The PDK used here is IHP SG13G2 with a modified .lib file: the timing, capacitance and power values were changed, while the .lef, .gds and wire RC files are unchanged. All results below are for the modified .lib, and differ from what the original PDK gives.

File: src/rtl/pipe_ctrl_pkg.sv
// Shared encodings, stage indices and mask helper for pipe_ctrl.
// Counter feature macro: PIPE_PERF_CNT_EN.
package pipe_ctrl_pkg;

  localparam logic [1:0] PIPE_RUN   = 2'd0;
  localparam logic [1:0] PIPE_DRAIN = 2'd1;
  localparam logic [1:0] PIPE_FLUSH = 2'd2;

  localparam int IF  = 0;
  localparam int ID  = 1;
  localparam int EXE = 2;
  localparam int MEM = 3;
  localparam int WB  = 4;

  // bits 0..hi set; hi < 0 gives an empty mask
  function automatic logic [7:0] low_mask(input int hi);
    logic [7:0] m;
    m = '0;
    for (int i = 0; i < 8; i++)
      m[i] = (i <= hi);
    return m;
  endfunction

endpackage

File: src/rtl/pipe_hold_chain.sv
// Combinational hold chain, load enables and bubble insertion
// for the pipeline sequencing controller.
module pipe_hold_chain
  import pipe_ctrl_pkg::*;
#(
  parameter int STAGES = 5
) (
  input  logic [STAGES-1:0] stall_req,
  input  logic [STAGES-1:0] valid,
  input  logic [STAGES-1:0] freeze,
  input  logic [STAGES-1:0] force_ld,
  output logic [STAGES-1:0] hold,
  output logic [STAGES-1:0] en,
  output logic [STAGES-1:0] bub
);

  // an empty stage absorbs the hold from downstream
  always_comb begin
    hold = '0;
    hold[STAGES-1] = stall_req[STAGES-1];
    for (int i = STAGES-2; i >= 0; i--)
      hold[i] = stall_req[i]
              | (valid[i] & hold[i+1]);
  end

  assign en = force_ld | (~hold & ~freeze);

  always_comb begin
    bub = force_ld;
    for (int i = 1; i < STAGES; i++)
      bub[i] = force_ld[i]
             | (en[i] & (~en[i-1] | ~valid[i-1]));
  end

endmodule

File: src/rtl/pipe_ctrl.sv
// Pipeline sequencing controller: enables, bubbles, valid tracking
// and drain/flush exception FSM. Optional macro: PIPE_PERF_CNT_EN.
module pipe_ctrl
  import pipe_ctrl_pkg::*;
#(
  parameter int STAGES         = 5,
  parameter int EXC_STAGE      = 3,
  parameter int REDIRECT_STAGE = 1,
  parameter int DELAY_SLOT     = 1
) (
  input  logic              clk,
  input  logic              rst_n,
  input  logic [STAGES-1:0] stall_req,
  input  logic              exc_req,
  input  logic              redirect,
  output logic [STAGES-1:0] stage_en,
  output logic [STAGES-1:0] stage_rst,
  output logic [STAGES-1:0] stage_valid,
  output logic [STAGES-1:0] stage_lock,
  output logic              exc_commit,
  output logic              draining,
  input  logic [2:0]        perf_sel,
  output logic [31:0]       perf_data
);

  localparam int FL_HI = REDIRECT_STAGE - 1 - DELAY_SLOT;

  localparam logic [7:0] EXC_M8 = low_mask(EXC_STAGE);
  localparam logic [7:0] RDR_M8 = low_mask(FL_HI);
  localparam logic [7:0] NXT_M8 = 8'd1 << (EXC_STAGE + 1);

  localparam logic [STAGES-1:0] EXC_M = EXC_M8[STAGES-1:0];
  localparam logic [STAGES-1:0] RDR_M = RDR_M8[STAGES-1:0];
  localparam logic [STAGES-1:0] NXT_M = NXT_M8[STAGES-1:0];

  logic [1:0]        state_q, state_d;
  logic [STAGES-1:0] valid_q, valid_d;
  logic [STAGES-1:0] hold, en, bub;
  logic [STAGES-1:0] freeze, force_ld;
  logic              in_run, in_drain, in_flush;
  logic              exc_go, rdr_go, stall_clr;

  assign in_run   = (state_q == PIPE_RUN);
  assign in_drain = (state_q == PIPE_DRAIN);
  assign in_flush = (state_q == PIPE_FLUSH);

  assign exc_go = in_run & exc_req
                & valid_q[EXC_STAGE];

  assign rdr_go = in_run & ~exc_go & redirect
                & valid_q[REDIRECT_STAGE]
                & ~hold[REDIRECT_STAGE];

  assign stall_clr = ~|(stall_req & EXC_M);

  // freeze already on the detect cycle so the
  // faulting instruction never leaves EXC_STAGE
  always_comb begin
    freeze = '0;
    if (in_drain | exc_go)
      freeze = EXC_M;
    else if (in_flush)
      freeze = NXT_M;
  end

  always_comb begin
    force_ld = '0;
    if (in_flush)
      force_ld = EXC_M;
    else if (rdr_go)
      force_ld = RDR_M;
  end

  pipe_hold_chain #(
    .STAGES(STAGES)
  ) u_hold (
    .stall_req(stall_req),
    .valid    (valid_q),
    .freeze   (freeze),
    .force_ld (force_ld),
    .hold     (hold),
    .en       (en),
    .bub      (bub)
  );

  always_comb begin
    state_d = state_q;
    unique case (1'b1)
      in_run:   if (exc_go) state_d = PIPE_DRAIN;
      in_drain: if (stall_clr) state_d = PIPE_FLUSH;
      in_flush: state_d = PIPE_RUN;
      default:  state_d = PIPE_RUN;
    endcase
  end

  always_comb begin
    valid_d = valid_q;
    valid_d[0] = 1'b1;
    for (int i = 1; i < STAGES; i++)
      if (en[i])
        valid_d[i] = valid_q[i-1] & ~bub[i];
  end

  always_ff @(posedge clk or negedge rst_n) begin
    if (!rst_n) begin
      state_q <= PIPE_RUN;
      valid_q <= '0;
    end else begin
      state_q <= state_d;
      valid_q <= valid_d;
    end
  end

  always_comb begin
    stage_valid = valid_q & {STAGES{rst_n}};
    stage_valid[0] = valid_q[0] & rst_n & ~in_flush;
  end

  assign stage_en   = en & {STAGES{rst_n}};
  assign stage_rst  = bub | {STAGES{~rst_n}};
  assign stage_lock = ~stage_en;
  assign exc_commit = in_flush & rst_n;
  assign draining   = in_drain & rst_n;

`ifdef PIPE_PERF_CNT_EN
  logic [31:0] cnt_q [STAGES];
  logic [31:0] cnt_d [STAGES];

  always_comb begin
    for (int i = 0; i < STAGES; i++) begin
      cnt_d[i] = cnt_q[i];
      if (hold[i] & valid_q[i] & ~&cnt_q[i])
        cnt_d[i] = cnt_q[i] + 32'd1;
    end
  end

  always_ff @(posedge clk or negedge rst_n) begin
    if (!rst_n) begin
      for (int i = 0; i < STAGES; i++)
        cnt_q[i] <= '0;
    end else begin
      for (int i = 0; i < STAGES; i++)
        cnt_q[i] <= cnt_d[i];
    end
  end

  always_comb begin
    perf_data = '0;
    for (int i = 0; i < STAGES; i++)
      if (perf_sel == 3'(i))
        perf_data = cnt_q[i];
  end
`else
  logic unused_perf;
  assign unused_perf = ^perf_sel;
  assign perf_data   = '0;
`endif

endmodule

File: config.mk
export PLATFORM = ihp-sg13g2
export DESIGN_NAME = pipe_ctrl
export DESIGN_NICKNAME = d
export VERILOG_FILES = /design/src/rtl/pipe_ctrl_pkg.sv /design/src/rtl/pipe_hold_chain.sv /design/src/rtl/pipe_ctrl.sv
export SDC_FILE = /design/constraint.sdc
export NUM_CORES = 1
export LEC_CHECK = 0
export BUFFER_PORTS_ARGS = -buffer_cell sg13g2_buf_2
export CORE_AREA = 18 18 81 84
export DETAILED_ROUTE_END_ITERATION = 8
export DIE_AREA = 0 0 99 102
export LIB_FILES = /design/modified/sg13g2_stdcell_typ_1p20V_25C.lib
export PLACE_DENSITY = 0.75
export SLEW_MARGIN = 20
export SYNTH_ARGS = -nofsm -noshare
export SYNTH_HDL_FRONTEND = slang
export SYNTH_SLANG_ARGS = --single-unit
File: constraint.sdc
create_clock -name clk -period 1.25 [get_ports clk]
set_input_delay 0.125 -clock clk [delete_from_list [all_inputs] [get_ports clk]]
set_output_delay 0.125 -clock clk [all_outputs]
set_load 0.005 [all_outputs]
File: ihp-sg13g2_excerpts/config.mk
# Excerpt of ihp-sg13g2/config.mk
# The design's config.mk overrides what is set with ?=.
export DONT_USE_CELLS += \
sg13g2_lgcp_1 \
sg13g2_sighold \
sg13g2_slgcp_1 \
sg13g2_dfrbp_2
export CORE_MARGIN ?= 17.5
export PLACE_DENSITY ?= 0.65
export MIN_ROUTING_LAYER    ?= Metal2
export MAX_ROUTING_LAYER    ?= Metal5
File: ihp-sg13g2_excerpts/tech.lef
# Excerpt of ihp-sg13g2/lef/sg13g2_tech.lef
LAYER Metal1
  TYPE ROUTING ;
  DIRECTION HORIZONTAL ;
  PITCH 0.42 ;
  WIDTH 0.16 ;
END Metal1
LAYER Metal2
  TYPE ROUTING ;
  DIRECTION VERTICAL ;
  PITCH 0.48 ;
  WIDTH 0.20 ;
END Metal2
LAYER Metal3
  TYPE ROUTING ;
  DIRECTION HORIZONTAL ;
  PITCH 0.42 ;
  WIDTH 0.20 ;
END Metal3
LAYER Metal4
  TYPE ROUTING ;
  DIRECTION VERTICAL ;
  PITCH 0.48 ;
  WIDTH 0.20 ;
END Metal4
LAYER Metal5
  TYPE ROUTING ;
  DIRECTION HORIZONTAL ;
  PITCH 0.42 ;
  WIDTH 0.20 ;
END Metal5
# Excerpt of ihp-sg13g2/lef/sg13g2_stdcell.lef
SITE CoreSite
  CLASS CORE ;
  SIZE 0.48 BY 3.78 ;
END CoreSite
File: ihp-sg13g2_excerpts/setRC.tcl
# Excerpt of ihp-sg13g2/setRC.tcl
# kohm/um and pF/um, for estimates until the routed wires are extracted.
set_layer_rc -layer Metal2 -resistance 2.53519E-03 -capacitance 1.69121E-04
set_layer_rc -layer Metal3 -resistance 1.54329E-03 -capacitance 1.82832E-04
set_layer_rc -layer Metal4 -resistance 6.31424E-04 -capacitance 1.66454E-04
set_layer_rc -layer Metal5 -resistance 6.84051E-04 -capacitance 8.57431E-05
set_wire_rc -signal -resistance 2.07259E-03 -capacitance 1.73072E-04
set_wire_rc -clock -resistance 2.48603E-03 -capacitance 1.44812E-04
File: ihp-sg13g2_excerpts/modified/cells.lib
/* Modified .lib (not the original IHP SG13G2 values) */
/* Excerpt of the modified library that the flow read. It holds, for a selection of cell families,
   the type with the most instances after synthesis of run 1. Some cells of the worst setup path
   after synthesis of run 1 are included. Delay tables are given for some arcs of that path, cut to
   the rows and columns near its slews and loads. Of an arc's conditions, only those that set its
   delay on the path are kept. Further tables are examples, with their first few index points only.
   Other cells, attributes and tables are omitted. */
/* /design/modified/sg13g2_stdcell_typ_1p20V_25C.lib (modified) */
library (sg13g2_stdcell_typ_1p20V_25C) {
  delay_model : table_lookup;
  capacitive_load_unit (1,pf);
  leakage_power_unit : "1pW";
  time_unit : "1ns";
  voltage_unit : "1V";
  nom_voltage : 1.2;
  power_lut_template (POWER_7x7ds1) {
    variable_1 : input_transition_time;
    variable_2 : total_output_net_capacitance;
  }
  lu_table_template (TIMING_DELAY_7x7ds1) {
    variable_1 : input_net_transition;
    variable_2 : total_output_net_capacitance;
  }
  power_lut_template (passive_POWER_7x1ds1) {
    variable_1 : input_transition_time;
  }
  cell (sg13g2_a21o_1) {
    area : 12.7008;
    pin (X) {
      direction : "output";
      function : "((A1*A2)+B1)";
      timing () {
        related_pin : "B1";
        timing_sense : positive_unate;
        timing_type : combinational;
        when : "(A1 * !A2)";
        cell_rise (TIMING_DELAY_7x7ds1) {
          index_1 ("0.0186, 0.0966");
          index_2 ("0.001, 0.0234");
          values ( \
            "0.0507781, 0.114415", \
            "0.0834707, 0.148605" \
          );
        }
      }
    }
    pin (A1) {
      direction : "input";
      capacitance : 0.00217406;
    }
    pin (A2) {
      direction : "input";
      capacitance : 0.00224587;
    }
    pin (B1) {
      direction : "input";
      capacitance : 0.0021053;
    }
  }
  cell (sg13g2_a21oi_1) {
    area : 9.072;
    cell_leakage_power : 201.48;
    pin (Y) {
      direction : "output";
      function : "!((A1*A2)+B1)";
    }
    pin (A1) {
      direction : "input";
      capacitance : 0.00241114;
    }
    pin (A2) {
      direction : "input";
      capacitance : 0.00243959;
    }
    pin (B1) {
      direction : "input";
      capacitance : 0.00230263;
    }
  }
  cell (sg13g2_a221oi_1) {
    area : 14.5152;
    pin (Y) {
      direction : "output";
      function : "!((A1*A2)+(B1*B2)+C1)";
      timing () {
        related_pin : "A2";
        timing_sense : negative_unate;
        timing_type : combinational;
        when : "(A1 * B1 * !B2 * !C1)";
        cell_rise (TIMING_DELAY_7x7ds1) {
          index_1 ("0.0186, 0.0966, 0.174");
          index_2 ("0.001, 0.0234, 0.039");
          values ( \
            "0.113876, 0.305548, 0.437289", \
            "0.142932, 0.335811, 0.46775", \
            "0.162672, 0.358293, 0.490443" \
          );
        }
      }
    }
    pin (A1) {
      direction : "input";
      capacitance : 0.00237324;
    }
    pin (A2) {
      direction : "input";
      capacitance : 0.00240198;
    }
    pin (B1) {
      direction : "input";
      capacitance : 0.00233962;
    }
    pin (B2) {
      direction : "input";
      capacitance : 0.00241647;
    }
    pin (C1) {
      direction : "input";
      capacitance : 0.00228472;
    }
  }
  cell (sg13g2_and2_1) {
    area : 9.072;
    cell_leakage_power : 334.392;
    pin (X) {
      direction : "output";
      function : "(A*B)";
    }
    pin (A) {
      direction : "input";
      capacitance : 0.00254256;
    }
    pin (B) {
      direction : "input";
      capacitance : 0.00253612;
    }
  }
  cell (sg13g2_and3_1) {
    area : 12.7008;
    pin (X) {
      direction : "output";
      function : "(A*B*C)";
      timing () {
        related_pin : "C";
        timing_sense : positive_unate;
        timing_type : combinational;
        cell_rise (TIMING_DELAY_7x7ds1) {
          index_1 ("0.0966, 0.174, 0.3294");
          index_2 ("0.001, 0.0234");
          values ( \
            "0.21252, 0.334898", \
            "0.245974, 0.370699", \
            "0.297013, 0.426549" \
          );
        }
      }
    }
    pin (A) {
      direction : "input";
      capacitance : 0.00253572;
    }
    pin (B) {
      direction : "input";
      capacitance : 0.00251441;
    }
    pin (C) {
      direction : "input";
      capacitance : 0.00252248;
    }
  }
  cell (sg13g2_buf_1) {
    area : 7.2576;
    cell_leakage_power : 164.372;
    pin (X) {
      direction : "output";
      function : "A";
      timing () {
        related_pin : "A";
        timing_sense : positive_unate;
        timing_type : combinational;
        cell_rise (TIMING_DELAY_7x7ds1) {
          index_1 ("0.0186, 0.0966");
          index_2 ("0.001, 0.0234, 0.039");
          values ( \
            "0.0705753, 0.163747, 0.225625", \
            "0.117824, 0.211904, 0.273882" \
          );
        }
      }
      internal_power () {
        related_pin : "A";
        rise_power (POWER_7x7ds1) {
          index_1 ("0.0186, 0.0966, 0.174");
          index_2 ("0.001, 0.0234");
          values ( \
            "0.00485726, 0.00520576", \
            "0.00462659, 0.00491224", \
            "0.00465888, 0.00486843" \
          );
        }
      }
    }
    pin (A) {
      direction : "input";
      capacitance : 0.00187861;
    }
  }
  cell (sg13g2_dfrbpq_1) {
    area : 48.9888;
    cell_leakage_power : 653.46;
    pin (Q) {
      direction : "output";
      function : "IQ";
      timing () {
        related_pin : "CLK";
        timing_sense : non_unate;
        timing_type : rising_edge;
        cell_fall (TIMING_DELAY_7x7ds1) {
          index_1 ("0.0186, 0.0966");
          index_2 ("0.001, 0.0234, 0.039");
          values ( \
            "0.219085, 0.296948, 0.346098", \
            "0.272489, 0.350531, 0.399876" \
          );
        }
      }
    }
    pin (CLK) {
      direction : "input";
      capacitance : 0.00227114;
      internal_power () {
        rise_power (passive_POWER_7x1ds1) {
          index_1 ("0.0186, 0.0966, 0.174");
          values ( \
            "0.00927931, 0.00895482, 0.008977" \
          );
        }
      }
    }
    pin (D) {
      direction : "input";
      capacitance : 0.00116409;
    }
    pin (RESET_B) {
      direction : "input";
      capacitance : 0.00417106;
    }
    ff (IQ,IQN) {
      clear : "RESET_B'";
      clocked_on : "CLK";
      next_state : "D";
    }
  }
  cell (sg13g2_inv_1) {
    area : 5.4432;
    cell_leakage_power : 145.537;
    pin (Y) {
      direction : "output";
      function : "!(A)";
      timing () {
        related_pin : "A";
        timing_sense : negative_unate;
        timing_type : combinational;
        cell_rise (TIMING_DELAY_7x7ds1) {
          index_1 ("0.0186, 0.0966");
          index_2 ("0.001, 0.0234, 0.039");
          values ( \
            "0.020976, 0.0865948, 0.1307", \
            "0.0406301, 0.129927, 0.175789" \
          );
        }
      }
    }
    pin (A) {
      direction : "input";
      capacitance : 0.00235131;
    }
  }
  cell (sg13g2_mux2_1) {
    area : 18.144;
    cell_leakage_power : 672.505;
    pin (X) {
      direction : "output";
      function : "(!S*A0)+(S*A1)";
      timing () {
        related_pin : "A0";
        timing_sense : positive_unate;
        timing_type : combinational;
        cell_rise (TIMING_DELAY_7x7ds1) {
          index_1 ("0.0186, 0.0966, 0.174");
          index_2 ("0.001, 0.0234, 0.039");
          values ( \
            "0.0762072, 0.144328, 0.187146", \
            "0.110464, 0.178905, 0.221816", \
            "0.133775, 0.203078, 0.246127" \
          );
        }
      }
    }
    pin (A0) {
      direction : "input";
      capacitance : 0.00294738;
    }
    pin (A1) {
      direction : "input";
      capacitance : 0.00305769;
    }
    pin (S) {
      direction : "input";
      capacitance : 0.00535333;
    }
  }
  cell (sg13g2_nand2b_1) {
    area : 9.072;
    cell_leakage_power : 316.4;
    pin (Y) {
      direction : "output";
      function : "!(!A_N*B)";
      timing () {
        related_pin : "A_N";
        timing_sense : positive_unate;
        timing_type : combinational;
        cell_rise (TIMING_DELAY_7x7ds1) {
          index_1 ("0.0186, 0.0966, 0.174");
          index_2 ("0.001, 0.0234, 0.039");
          values ( \
            "0.0958454, 0.216316, 0.296395", \
            "0.157212, 0.278732, 0.359155", \
            "0.195914, 0.318546, 0.398842" \
          );
        }
      }
    }
    pin (A_N) {
      direction : "input";
      capacitance : 0.00170406;
    }
    pin (B) {
      direction : "input";
      capacitance : 0.00229928;
    }
  }
  cell (sg13g2_nor2_1) {
    area : 7.2576;
    cell_leakage_power : 126.044;
    pin (Y) {
      direction : "output";
      function : "!(A+B)";
      timing () {
        related_pin : "A";
        timing_sense : negative_unate;
        timing_type : combinational;
        cell_rise (TIMING_DELAY_7x7ds1) {
          index_1 ("0.0186, 0.0966");
          index_2 ("0.001, 0.0234, 0.039");
          values ( \
            "0.0704725, 0.290501, 0.441329", \
            "0.110226, 0.342787, 0.494123" \
          );
        }
      }
    }
    pin (A) {
      direction : "input";
      capacitance : 0.00310149;
    }
    pin (B) {
      direction : "input";
      capacitance : 0.00297744;
    }
  }
  cell (sg13g2_o21ai_1) {
    area : 9.072;
    cell_leakage_power : 248.214;
    pin (Y) {
      direction : "output";
      function : "!((A1+A2)*B1)";
      timing () {
        related_pin : "A1";
        timing_sense : negative_unate;
        timing_type : combinational;
        cell_rise (TIMING_DELAY_7x7ds1) {
          index_1 ("0.0186, 0.0966, 0.174");
          index_2 ("0.001, 0.0234");
          values ( \
            "0.070852, 0.237045", \
            "0.101069, 0.271394", \
            "0.120717, 0.300791" \
          );
        }
      }
      internal_power () {
        related_pin : "B1";
        rise_power (POWER_7x7ds1) {
          index_1 ("0.0186, 0.0966, 0.174");
          index_2 ("0.001, 0.0234, 0.039");
          values ( \
            "0.00191602, 0.00249704, 0.00248842", \
            "0.0017425, 0.00223001, 0.0022741", \
            "0.00191025, 0.00206635, 0.00222062" \
          );
        }
      }
    }
    pin (A1) {
      direction : "input";
      capacitance : 0.00259609;
    }
    pin (A2) {
      direction : "input";
      capacitance : 0.00257226;
    }
    pin (B1) {
      direction : "input";
      capacitance : 0.00247142;
    }
  }
  cell (sg13g2_or2_1) {
    area : 9.072;
    cell_leakage_power : 275.748;
    pin (X) {
      direction : "output";
      function : "(A+B)";
      timing () {
        related_pin : "A";
        timing_sense : positive_unate;
        timing_type : combinational;
        cell_rise (TIMING_DELAY_7x7ds1) {
          index_1 ("0.0186, 0.0966");
          index_2 ("0.001, 0.0234");
          values ( \
            "0.0800407, 0.173724", \
            "0.132813, 0.22724" \
          );
        }
      }
    }
    pin (A) {
      direction : "input";
      capacitance : 0.00264156;
    }
    pin (B) {
      direction : "input";
      capacitance : 0.00245792;
    }
  }
  cell (sg13g2_tiehi) {
    area : 7.2576;
    cell_leakage_power : 91.1638;
    pin (L_HI) {
      direction : "output";
      function : "1";
    }
  }
}
The following results are with the modified .lib, not the original.
Word-level counts from Yosys, hierarchy flattened
Index checks and enable logic that the tools add are counted.
{"block": "totals", "reg_bits": 7, "out_inout_bits": 54, "wordCells": 72}
{"block": "classes", "eq_ne": 4, "mux": 6, "bitwise": 53, "n_reduce_logical": 3}
{"operator": "1-bit bitwise AND", "count": 18}
{"operator": "5-bit bitwise AND", "count": 3}
{"operator": "5-bit inverter", "count": 3}
{"operator": "1-bit inverter", "count": 14}
{"operator": "1-bit bitwise OR", "count": 12}
{"operator": "5-bit 2-to-1 mux", "count": 2}
{"operator": "4-bit by 5-bit bitwise OR with 5-bit output", "count": 1}
{"operator": "5-bit bitwise OR", "count": 1}
{"operator": "2-bit 2-to-1 mux", "count": 2}
{"operator": "4-bit 2-to-1 mux", "count": 1}
{"operator": "2-bit one-hot mux with 2 select lines", "count": 1}
{"operator": "4-bit OR reduction", "count": 1}
{"operator": "2-bit by 1-bit == test with 1-bit output (second input constant)", "count": 1}
{"operator": "2-bit == test (second input constant)", "count": 1}
{"operator": "2-bit logical NOT", "count": 1}
{"operator": "2-bit by 1-bit inequality test with 1-bit output (second input constant)", "count": 1}
{"operator": "2-bit inequality test (second input constant)", "count": 1}
{"operator": "2-bit AND reduction", "count": 1}
{"operator": "1-bit bitwise OR (first input constant)", "count": 1}

Depth between registers and ports, before layout
Gate-level depths: netlist of run 1.
{"block": "depth", "word_depth": 17, "ltp_mapped": 6}

By module
A second synthesis of run 1 with hierarchy kept.
{"block": "unflattened", "hier_cells": 115, "area_unflattened_um2": 1275.5}
{"module": "pipe_ctrl", "n_inst": 1, "cells_per_inst": 83, "area_per_inst_um2": 983.4, "seq_area_each_um2": 342.9}
{"module": "pipe_hold_chain", "n_inst": 1, "cells_per_inst": 32, "area_per_inst_um2": 292.1, "seq_area_each_um2": 0.0}

Least setup slack after synthesis of run 1
Ideal clock, no wire load.
{"block": "synth_path", "path_kind": "reg2reg", "startpoint": "register valid_q[3]", "endpoint": "register valid_q[3]", "arrival_time_ns": 0.938, "required_time_ns": 1.084, "path_slack_ns": 0.146, "stages_incl_launch_ff": 5, "synth_period_minus_slack_ns": 1.104, "cell_sequence": "dfrbpq_1 a21o_1 a221oi_1 and3_1 a21o_1"}
{"block": "synth_between", "elab_chain_len": 13, "word_cells_on_any_way": 17}
{"item": "start: declaration", "line_no": "pipe_ctrl.sv:37", "rtl": "logic [STAGES-1:0] valid_q, valid_d;"}
{"item": "start signal: assignment", "line_no": "pipe_ctrl.sv:110", "rtl": "valid_q <= valid_d;"}
{"item": "1-bit bitwise AND", "line_no": "pipe_hold_chain.sv:23", "rtl": "| (valid[i] & hold[i+1]);"}
{"item": "1-bit bitwise OR", "line_no": "pipe_hold_chain.sv:23"}
{"item": "1-bit bitwise AND", "line_no": "pipe_hold_chain.sv:23"}
{"item": "1-bit bitwise OR", "line_no": "pipe_hold_chain.sv:23"}
{"item": "5-bit inverter", "line_no": "pipe_hold_chain.sv:26", "rtl": "assign en = force_ld | (~hold & ~freeze);"}
{"item": "5-bit bitwise AND (*)", "line_no": "pipe_hold_chain.sv:26"}
{"item": "4-bit by 5-bit bitwise OR with 5-bit output (*)", "line_no": "pipe_hold_chain.sv:26"}
{"item": "1-bit inverter", "line_no": "pipe_hold_chain.sv:32", "rtl": "| (en[i] & (~en[i-1] | ~valid[i-1]));"}
{"item": "1-bit bitwise OR", "line_no": "pipe_hold_chain.sv:32"}
{"item": "1-bit bitwise AND", "line_no": "pipe_hold_chain.sv:32"}
{"item": "1-bit bitwise OR", "line_no": "pipe_hold_chain.sv:32"}
{"item": "1-bit inverter", "line_no": "pipe_ctrl.sv:101", "rtl": "valid_d[i] = valid_q[i-1] & ~bub[i];"}
{"item": "1-bit bitwise AND", "line_no": "pipe_ctrl.sv:101"}
Every way passes the cells marked *; elsewhere a longest branch is shown, timed or not.
A chain may end at the register's enable or synchronous reset.

Final worst setup path of run 1
{"block": "layout_path", "startpoint": "register valid_q[3]", "endpoint": "output port stage_rst[1]"}
{"block": "layout_between", "elab_chain_len": 16, "word_cells_on_any_way": 20}
{"item": "1-bit bitwise AND", "line_no": "pipe_hold_chain.sv:23"}
{"item": "1-bit bitwise OR", "line_no": "pipe_hold_chain.sv:23"}
{"item": "1-bit bitwise AND", "line_no": "pipe_hold_chain.sv:23"}
{"item": "1-bit bitwise OR", "line_no": "pipe_hold_chain.sv:23"}
{"item": "1-bit bitwise AND", "line_no": "pipe_hold_chain.sv:23"}
{"item": "1-bit bitwise OR", "line_no": "pipe_hold_chain.sv:23"}
{"item": "1-bit bitwise AND", "line_no": "pipe_hold_chain.sv:23"}
{"item": "1-bit bitwise OR", "line_no": "pipe_hold_chain.sv:23"}
{"item": "5-bit inverter", "line_no": "pipe_hold_chain.sv:26"}
{"item": "5-bit bitwise AND (*)", "line_no": "pipe_hold_chain.sv:26"}
{"item": "4-bit by 5-bit bitwise OR with 5-bit output (*)", "line_no": "pipe_hold_chain.sv:26"}
{"item": "1-bit inverter", "line_no": "pipe_hold_chain.sv:32"}
{"item": "1-bit bitwise OR", "line_no": "pipe_hold_chain.sv:32"}
{"item": "1-bit bitwise AND (*)", "line_no": "pipe_hold_chain.sv:32"}
{"item": "1-bit bitwise OR (*)", "line_no": "pipe_hold_chain.sv:32"}
{"item": "5-bit bitwise OR (*)", "line_no": "pipe_ctrl.sv:120", "rtl": "assign stage_rst = bub | {STAGES{~rst_n}};"}
{"item": "end: declaration", "line_no": "pipe_ctrl.sv:17", "rtl": "output logic [STAGES-1:0] stage_rst,"}
Marks and branches as above.

Cells and area after synthesis of run 1, for the excerpt's cell types
{"cell_type": "buf_1", "count": 32, "area_um2": 232.2}
{"cell_type": "o21ai_1", "count": 10, "area_um2": 90.7}
{"cell_type": "a21oi_1", "count": 8, "area_um2": 72.6}
{"cell_type": "and2_1", "count": 8, "area_um2": 72.6}
{"cell_type": "nor2_1", "count": 8, "area_um2": 58.1}
{"cell_type": "dfrbpq_1", "count": 7, "area_um2": 342.9}
{"cell_type": "a21o_1", "count": 6, "area_um2": 76.2}
{"cell_type": "nand2b_1", "count": 6, "area_um2": 54.4}
{"cell_type": "inv_1", "count": 5, "area_um2": 27.2}
{"cell_type": "a221oi_1", "count": 2, "area_um2": 29.0}
{"cell_type": "mux2_1", "count": 1, "area_um2": 18.1}
{"cell_type": "and3_1", "count": 1, "area_um2": 12.7}
{"cell_type": "or2_1", "count": 1, "area_um2": 9.1}
{"cell_type": "tiehi", "count": 1, "area_um2": 7.3}
{"cell_type": "other types (11)", "count": 15, "area_um2": 150.6}
{"cell_type": "total", "count": 111, "area_um2": 1253.8}

Worst setup path after synthesis of run 1, arc by arc
Ideal clock, no wire load.
{"block": "synth_launch", "path_kind": "reg2reg", "launch_clock_arrival_ns": 0.0000}
{"cell_type": "dfrbpq_1", "arc": "CLK->Q", "edges": "rise->fall", "input_slew_ns": 0.0000, "fanout": 8, "output_load_pF": 0.0183, "arc_delay_ns": 0.2664}
{"cell_type": "a21o_1", "arc": "A1->X", "edges": "fall->fall", "input_slew_ns": 0.0910, "fanout": 4, "output_load_pF": 0.0092, "arc_delay_ns": 0.1374}
{"cell_type": "a221oi_1", "arc": "A2->Y", "edges": "fall->rise", "input_slew_ns": 0.0442, "fanout": 4, "output_load_pF": 0.0092, "arc_delay_ns": 0.1941}
{"cell_type": "and3_1", "arc": "C->X", "edges": "rise->rise", "input_slew_ns": 0.1776, "fanout": 2, "output_load_pF": 0.0049, "arc_delay_ns": 0.2688}
{"cell_type": "a21o_1", "arc": "B1->X", "edges": "rise->rise", "input_slew_ns": 0.0666, "fanout": 1, "output_load_pF": 0.0012, "arc_delay_ns": 0.0713}
{"block": "synth_capture", "arrival_time_ns": 0.9380, "required_time_ns": 1.0841, "path_slack_ns": 0.1462}

The following results are with the modified .lib, not the original.
==> results.md, run 1 <==
- The multiplexer fraction of the synthesized cell area is 1.45%.
- For this floorplan the total number of well-tap instances is 0.
- The design draws 924 uW.
- The number of global-route vias before repair was 809.
- The worst setup path is launched from a flop.
- Leaving out fill and tap cells, the most frequent cell in the layout is buf_2.
- The origin of the worst setup path is valid_q[3].
- The worst hold path cell count is 4.
- The worst path in the final design needs a cycle of 1.48 ns, including I/O delays and setup.
- The number of antenna violations at the first check in global routing came to 0.
- The first TritonRoute pass finished after 4 iterations.
- Input and output buffers added on the ports amount to 29.
- The clock buffer count from CTS is 3.
- The share of the yosys chip area belonging to registers is 27.4%.
- Setup repair after global routing could not meet its margin everywhere.
- The total via count after detailed routing is 767.
- The repair_antennas step left the layout with diodes totalling 0.
- The share of the cycle needed by the critical path after routing is 118%.
- Each instance of the synthesized netlist takes up on average 11.3 um^2.
- The signal on the critical path passes through buf_2 > nand2_2 > buf_1 > a21oi_2 > or2_1 > o21ai_1 > buf_2.
- The remaining max-slew budget at the tightest pin is 86.6%.
- The congestion estimate from routability-driven global placement came to 0.540.
- The first global-routing pass estimated 5520 um of wire.
- For this run, design rule violations remaining after detail routing come to 0.
- The final-report hold violation count was 0.
- After detailed routing, the total wire length is 3830 um.
- The number of buffers and inverters on the critical path is 3.
- Among cell families on the critical path, the largest total delay comes from buffers and inverters.
- The checks that failed: setup timing.
- The initial standard-cell utilization of the core is 31.3%.
- Dividing the detail-routed wire length by the instance count gives 22.8 um.
- Relative to the synthesized area, the layout overhead comes to 41.2%.
- The largest family of logic cells by synthesized area is simple AND/OR/NAND/NOR gates.
- The cell that appears most often on the critical path is buf_2.
- The worst path required time is 1.12 ns.
- The count of maximum capacitance violations is 0.
- The flow ran to the end, but the final reports show violations.
- VDD sags by at most 3.27 mV.
- In this run the count of I/O pins placed on the die edge is 66.
- In this run the standard cell core region covers 4010 um^2.
- The number of nets with antenna violations after detailed routing is 0.
- On the worst path, the slowest cell contributes a delay of 0.31 ns.
- The max-fanout violation count is 0.
- The TritonCTS clock tree is built.
- The die width is 99 um.
- The maximum clock frequency is 677 MHz.
- The number of DRC violations after detailed-routing iteration 0 is 68.
- Global routing consumed, over all layers together, 5.08% of the routing resources.
- The largest net degree at the start of global routing is 9.
- After synthesis the cells add up to 1250 um^2.
- The clock latency on the worst-skew pair is 0.22 ns.
- The filler-free cell count of the finished design is 168.
- The critical path is of the reg -> out type.
- The number of stages on the worst setup path is 7.
- The number of cells on the worst reg-to-reg path is 6.
- No sink is reached through more buffers than the 2 on the longest clock path.
- In this run, placement finished with an instance count of 147.
- For this design the static power due to leakage is 231 nW.
- Measured along the y axis, the die boundary spans 102 um.
- The startpoint of the lowest-slack hold path is stall_req[1].
- The synthesized netlist devotes 21.4% of its cell area to compound gates.
- The detailed placement HPWL is 2940 um.
- In this run the worst path has a maximum fanout of 4.
- The count of distinct cell types in the synthesized netlist is 25.
- Cells fill 44.2% of the core in the end.
- Clock-pin slew was measured on the worst setup and hold paths at 0.07 ns.
- Summing the areas of all and, or, nand and nor instances in the mapped netlist gives 24.6% of the synthesized area.
- The final worst hold slack is 0.231 ns.
- STA classifies the critical path endpoint as a primary output.
- The power density normalized to cell area is 522 nW/um^2.
- After floorplanning, the core was divided into 17 placement rows.
- The setup violation total in the final timing report is 19.
- The share of final-layout standard cells stronger than drive strength 1 is 31.5%.
- Dividing the detail-routed via count by the number of cells gives 4.57.
- The library cells used most frequently in the layout, excluding fill and tap cells, are 36 x buf_2, 32 x tielo, 21 x buf_1, 10 x o21ai_1, 8 x and2_1.
- STA puts the critical path data arrival time at 1.35 ns.
- The most used flip-flop cell after synthesis is dfrbpq_1.
- The die covers 10100 um^2.
- The beginning of the worst register-to-register path is valid_q[3].
- The hold-fix buffer count after cts is 0.
- The flip-flop and latch count after synthesis is 7.
- Clock tree synthesis selected as its root buffer the cell buf_2.
- The number of cells produced by synthesis is 111.
- In the post-route analysis, the smallest setup slack over all paths is -0.228 ns.
- Once placement finished, the instance area stood at 1550 um^2.
- With fillers left out, the area of the finished cells amounts to 1770 um^2.
- The number of synthesis warnings is 1.
- The clock skew is 0.00611 ns.
- The total congestion overflow is 0.
- The path class of the tightest hold or removal check is in -> reg.
- Summing the areas of all xor and xnor instances in the mapped netlist gives 0% of the synthesized area.
- The net count of the finished layout is 181.
- The slew of the pin with the lowest slew margin is 0.335 ns.
- The highest-delay cell along the critical path is dfrbpq_2.
- The H-tree depth is 1.
- The number of max-slew violations in the final report is 0.
- The clock drives 7 sinks.
-- cell type report --
cell class	instances	area, um^2
Inverter	7	47.2
Fill cell	268	2240
Sequential cell	7	348
Timing Repair Buffer	55	475
Tie cell	33	240
Clock inverter	1	5.44
Clock buffer	3	27.2
Multi-Input combinational cell	62	628
-- stage by stage --
step           worst slack [ns]  setup TNS (ns)
2_1_floorplan             0.146               0
3_3_place_gp            0.00299               0
3_5_place_dp           -0.00843        -0.00843
4_1_cts                  -0.181           -1.82
5_1_grt                  -0.329           -5.08
6_report                 -0.228           -2.77
-- logic make-up after synthesis --
logic type / Yosys count
mux: 1
flops: 7
other cells: 2
compound gates: 26
buf+inv: 40
simple gates: 35
-- layer usage --
| metal | vias up | GRT usage (%) | wire length [um] |
|---|---|---|---|
| Metal5 | - | 0 | 0 |
| Metal4 | 0 | 0 | 54 |
| Metal3 | 15 | 7.54 | 1600 |
| Metal2 | 337 | 13.4 | 2170 |
| Metal1 | 415 | - | - |
-- registers in the layout (all words and copies together) (netlist names) --
register / flops
valid_q: 5
state_q: 2
-- worst reg2reg max path, delay by kind of cell, from the launching register on --
| kind | cells | stage delay [ns] |
|---|---|---|
| AOI/OAI and AO/OA | 2 | 0.28 |
| buffers and inverters | 3 | 0.42 |
| DFF | 1 | 0.32 |
| and+or+nand+nor | 1 | 0.10 |
-- synthesized netlist by cell type, types with 2 or more instances --
library cell   n  share of area, %
dfrbpq_1       7                27
nand2b_1       6               4.3
nand2_1        4               2.3
and2_1         8               5.8
nor2b_1        2               1.4
inv_1          5               2.2
a21oi_1        8               5.8
a21o_1         6               6.1
nor2_1         8               4.6
buf_1         32                19
o21ai_1       10               7.2
a221oi_1       2               2.3
-- final timing paths --
check	endpoint	slack (ns)
hold / removal	valid_q[1]	0.23
setup reg to reg	valid_q[3]	-0.01
setup / recovery	stage_rst[1]	-0.23
hold reg to reg	valid_q[4]	0.44
max in group asynchronous	valid_q[1]	0.75
min in group asynchronous	valid_q[3]	0.46
-- power by group --
part | total (mW) | internal (mW) | switching (mW)
sequential | 0.366 | 0.327 | 0.0395
combinational | 0.461 | 0.244 | 0.217
clock | 0.0961 | 0.0426 | 0.0533
-- what timing repair did --
item	4_1_cts	5_1_grt
endpoints found under the hold margin	0	0
gates cloned	0	0
pin swaps	14	6
gates resized for setup	10	9
setup endpoints to repair	17	21
setup buffers	14	4
Power figures use the tool's default switching activity.
==> run 2: changes to the inputs <==
BUFFER_PORTS_ARGS = unset   (was -buffer_cell sg13g2_buf_2)
DONT_BUFFER_PORTS = 1   (was unset)
PLACE_DENSITY = 0.55   (was 0.75)
The following results are with the modified .lib, not the original.
==> run 2 against run 1 <==
  * The run still ends with setup timing unresolved
  * Register-to-register slack worse by 0.06 ns
  * Worst hold slack worse by 0.20 ns
  * Sequential share of layout area up 3.2 points
  * Critical path depth down 3
  * Utilization down 6.2 points
  * First-iteration DRC count up 22%
  * Via count down 13%
  * Fmax up 6.5%
  * Cell count down 17%
  * Wire length down 5.8%
  * Non-clock buffer count down 28
  * Global-route usage down 0.14 points
  * Critical path type unchanged
==> results.md, run 2 (synthesized netlist as in run 1, its figures left out) <==
- The clock latency on the worst-skew pair is 0.22 ns (about the same).
- The number of well-tap cells placed was 0 (unchanged).
- The number of flip-flops under the largest register name is 5 (unchanged).
- The area growth from synthesis to layout was 21.4% (was 41.2%).
- The slew of the pin with the lowest slew margin is 0.345 ns (was 0.335 ns).
- The net count reported at finish is 153 (was 181).
- The initial standard-cell utilization of the core is 31.3% (unchanged).
- The via density per instance is 4.79 (was 4.57).
- The detailed placement HPWL came to 2840 um (was 2940 um).
- The wire length on Metal2 is 1910 um (was 2170 um).
- The DRC violations left is 0 (unchanged).
- The total congestion overflow is 0 (unchanged).
- The share of the cycle needed by the critical path after routing is 111% (was 118%).
- The TritonCTS clock tree is built (unchanged).
- The end of the worst register-to-register path is valid_q[4] (was valid_q[3]).
- The nature of the critical path startpoint was a flop (unchanged).
- The final-report hold violation count is 0 (unchanged).
- The total I/O pin count is 66 (unchanged).
- The count of maximum capacitance violations was 0 (unchanged).
- The path type of the worst setup path is reg -> out (unchanged).
- The most used cell along the critical path is and2_1 (was buf_2).
- The time the final worst path needs with I/O delays and setup is 1.39 ns (was 1.48 ns).
- The total track usage is 4.94% (was 5.08%).
- Cell-by-cell trace of the critical path: nand2b_2 > and2_1 > o21ai_1 > and2_1 (was buf_2 > nand2_2 > buf_1 > a21oi_2 > or2_1 > o21ai_1 > buf_2).
- The length of routed Metal4 wiring is 147 um (was 54 um).
- The most common cell after layout, fill and taps aside is tielo (was buf_2).
- The register ranked first by flip-flop count is valid_q (unchanged).
- The peak per-stage delay on the critical path is 0.30 ns (was 0.31 ns).
- The maximum clock frequency was 721 MHz (was 677 MHz).
- The maximum vdd ir drop is 3.57 mV (was 3.27 mV).
- The number of global-route vias before repair is 711 (was 809).
- The vertical extent of the die came to 102 um (unchanged).
- The clock-pin slew of the registers on the worst-case setup and hold paths came to 0.07 ns (about the same).
- The root buffer cell is buf_2 (unchanged).
- The critical path arrival is 1.26 ns (was 1.35 ns).
- The number of nets with antenna violations after detailed routing is 0 (unchanged).
- The path type of the worst min-delay path is in -> async (was in -> reg).
- The total negative setup slack was -1.00 ns (was -2.77 ns).
- The share of final-layout standard cells stronger than drive strength 1 is 19.3% (was 31.5%).
- The setup violation total in the final timing report is 13 (was 19).
- The maximum net fanout on the critical path is 4 (unchanged).
- The total via count after detailed routing is 670 (was 767).
- The count of input and output buffers came to 0 (was 29).
- The worst path required time is 1.12 ns (about the same).
- The routed wire length is 3610 um (was 3830 um).
- The power density normalized to cell area is 558 nW/um^2 (was 522 nW/um^2).
- The number of cells on the worst reg-to-reg path is 5 (was 6).
- The worst-case register-to-register setup slack is -0.07 ns (was -0.01 ns).
- The beginning of the worst register-to-register path is state_q[0] (was valid_q[3]).
- The number of DRC violations after detailed-routing iteration 0 came to 83 (was 68).
- The final worst hold slack is 0.0300 ns (was 0.231 ns).
- The highest-delay cell along the critical path was dfrbpq_2 (unchanged).
- The number of diodes added for antenna fixing was 0 (unchanged).
- The first-pass GRT wire length came to 5240 um (was 5520 um).
- The final routed wire length divided by cell count is 25.8 um (was 22.8 um).
- The clock skew is 0.0109 ns (was 0.00611 ns).
- The kind of end point of the critical path is a primary output (unchanged).
- Unrepaired setup endpoints after global routing: yes (unchanged).
- The max-fanout violation count is 0 (unchanged).
- The full die area is 10100 um^2 (unchanged).
- Commonest cells after routing, fill and taps aside: 32 x tielo, 19 x buf_1, 10 x o21ai_1, 10 x buf_2, 8 x and2_1 (was 36 x buf_2, 32 x tielo, 21 x buf_1, 10 x o21ai_1, 8 x and2_1).
- The largest net degree at the start of global routing is 17 (was 9).
- The number of antenna violations at the first check in global routing was 0 (unchanged).
- Violations in the final reports: setup timing (unchanged).
- The final worst-path setup slack is -0.138 ns (was -0.228 ns).
- The clock buffer count from CTS came to 3 (unchanged).
- The cell leakage power is 246 nW (was 231 nW).
- Result of the run: complete, but fails checks (unchanged).
- The maximum clock path buffer count was 2 (unchanged).
- The die width is 99 um (unchanged).
- The number of clock sinks is 7 (unchanged).
- The placeable core region is 4010 um^2 (unchanged).
- The H-tree depth was 1 (unchanged).
- The remaining max-slew budget at the tightest pin is 86.2% (was 86.6%).
- The number of rows in the core area is 17 (unchanged).
- The routability-driven placement congestion ratio is 0.532 (was 0.540).
- The count of TritonRoute iterations in the first routing pass is 4 (unchanged).
- The detailed-routed wire length on Metal3 is 1550 um (was 1600 um).
- Largest registers: valid_q (5), state_q (2) (unchanged).
- The number of max-slew violations in the final report came to 0 (unchanged).
[run 2: cell type report]
type	instances	area [um^2]
clock buffers	3	27.2
clock inverters	1	5.44
fillers	287	2490
inverters	7	47.2
multi-input cells	62	630
flip-flops and latches	7	348
tie cells	33	240
repair buffers	27	225
[run 2: worst max-delay path: cells and delay by family (launching register included)]
family             cells  cell delay [ns]
AOI/OAI and AO/OA      1             0.08
DFF                    1             0.30
and+or+nand+nor        3             0.67
[run 2: power by group]
group | internal, mW | switching (mW)
Sequential | 0.327 | 0.0362
Clock | 0.0425 | 0.0503
Combinational | 0.205 | 0.187
[run 2: repair_timing]
item	CTS	global route
setup buffers	13	9
setup endpoints to repair	14	21
pin swaps	12	11
resized for setup	11	10
endpoints found under the hold margin	0	0
hold buffers	0	0
[run 2: how the worst max path moves through the flow]
stage,startpoint,to,slack (ns)
2_1_floorplan,valid_q[3],valid_q[3],0.15
3_3_place_gp,state_q[0],stage_en[0],0.04
3_5_place_dp,state_q[0],stage_en[0],0.03
4_1_cts,state_q[0],stage_en[0],-0.12
5_1_grt,state_q[0],stage_rst[3],-0.23
6_report,state_q[0],stage_en[0],-0.14
[run 2: metal layers]
metal	track usage, %	share of wire [%]
Metal5	0	0
Metal4	0	4.1
Metal3	7.51	43
Metal2	12.8	53
[run 2: per-stage QoR]
| step | total power [mW] | cells | utilization, % | setup WS, ns | instance area (um^2) |
|---|---|---|---|---|---|
| after floorplan | 0.583 | 142 | - | 0.146 | 1480 |
| after global placement | 0.642 | 118 | 32.1 | 0.0399 | 1290 |
| after detailed placement | 0.647 | 118 | 32.1 | 0.0268 | 1290 |
| after CTS | 0.800 | 135 | 36.0 | -0.120 | 1440 |
| after global routing | 0.924 | 140 | 38.0 | -0.227 | 1520 |
| final | 0.849 | 140 | 38.0 | -0.138 | 1520 |
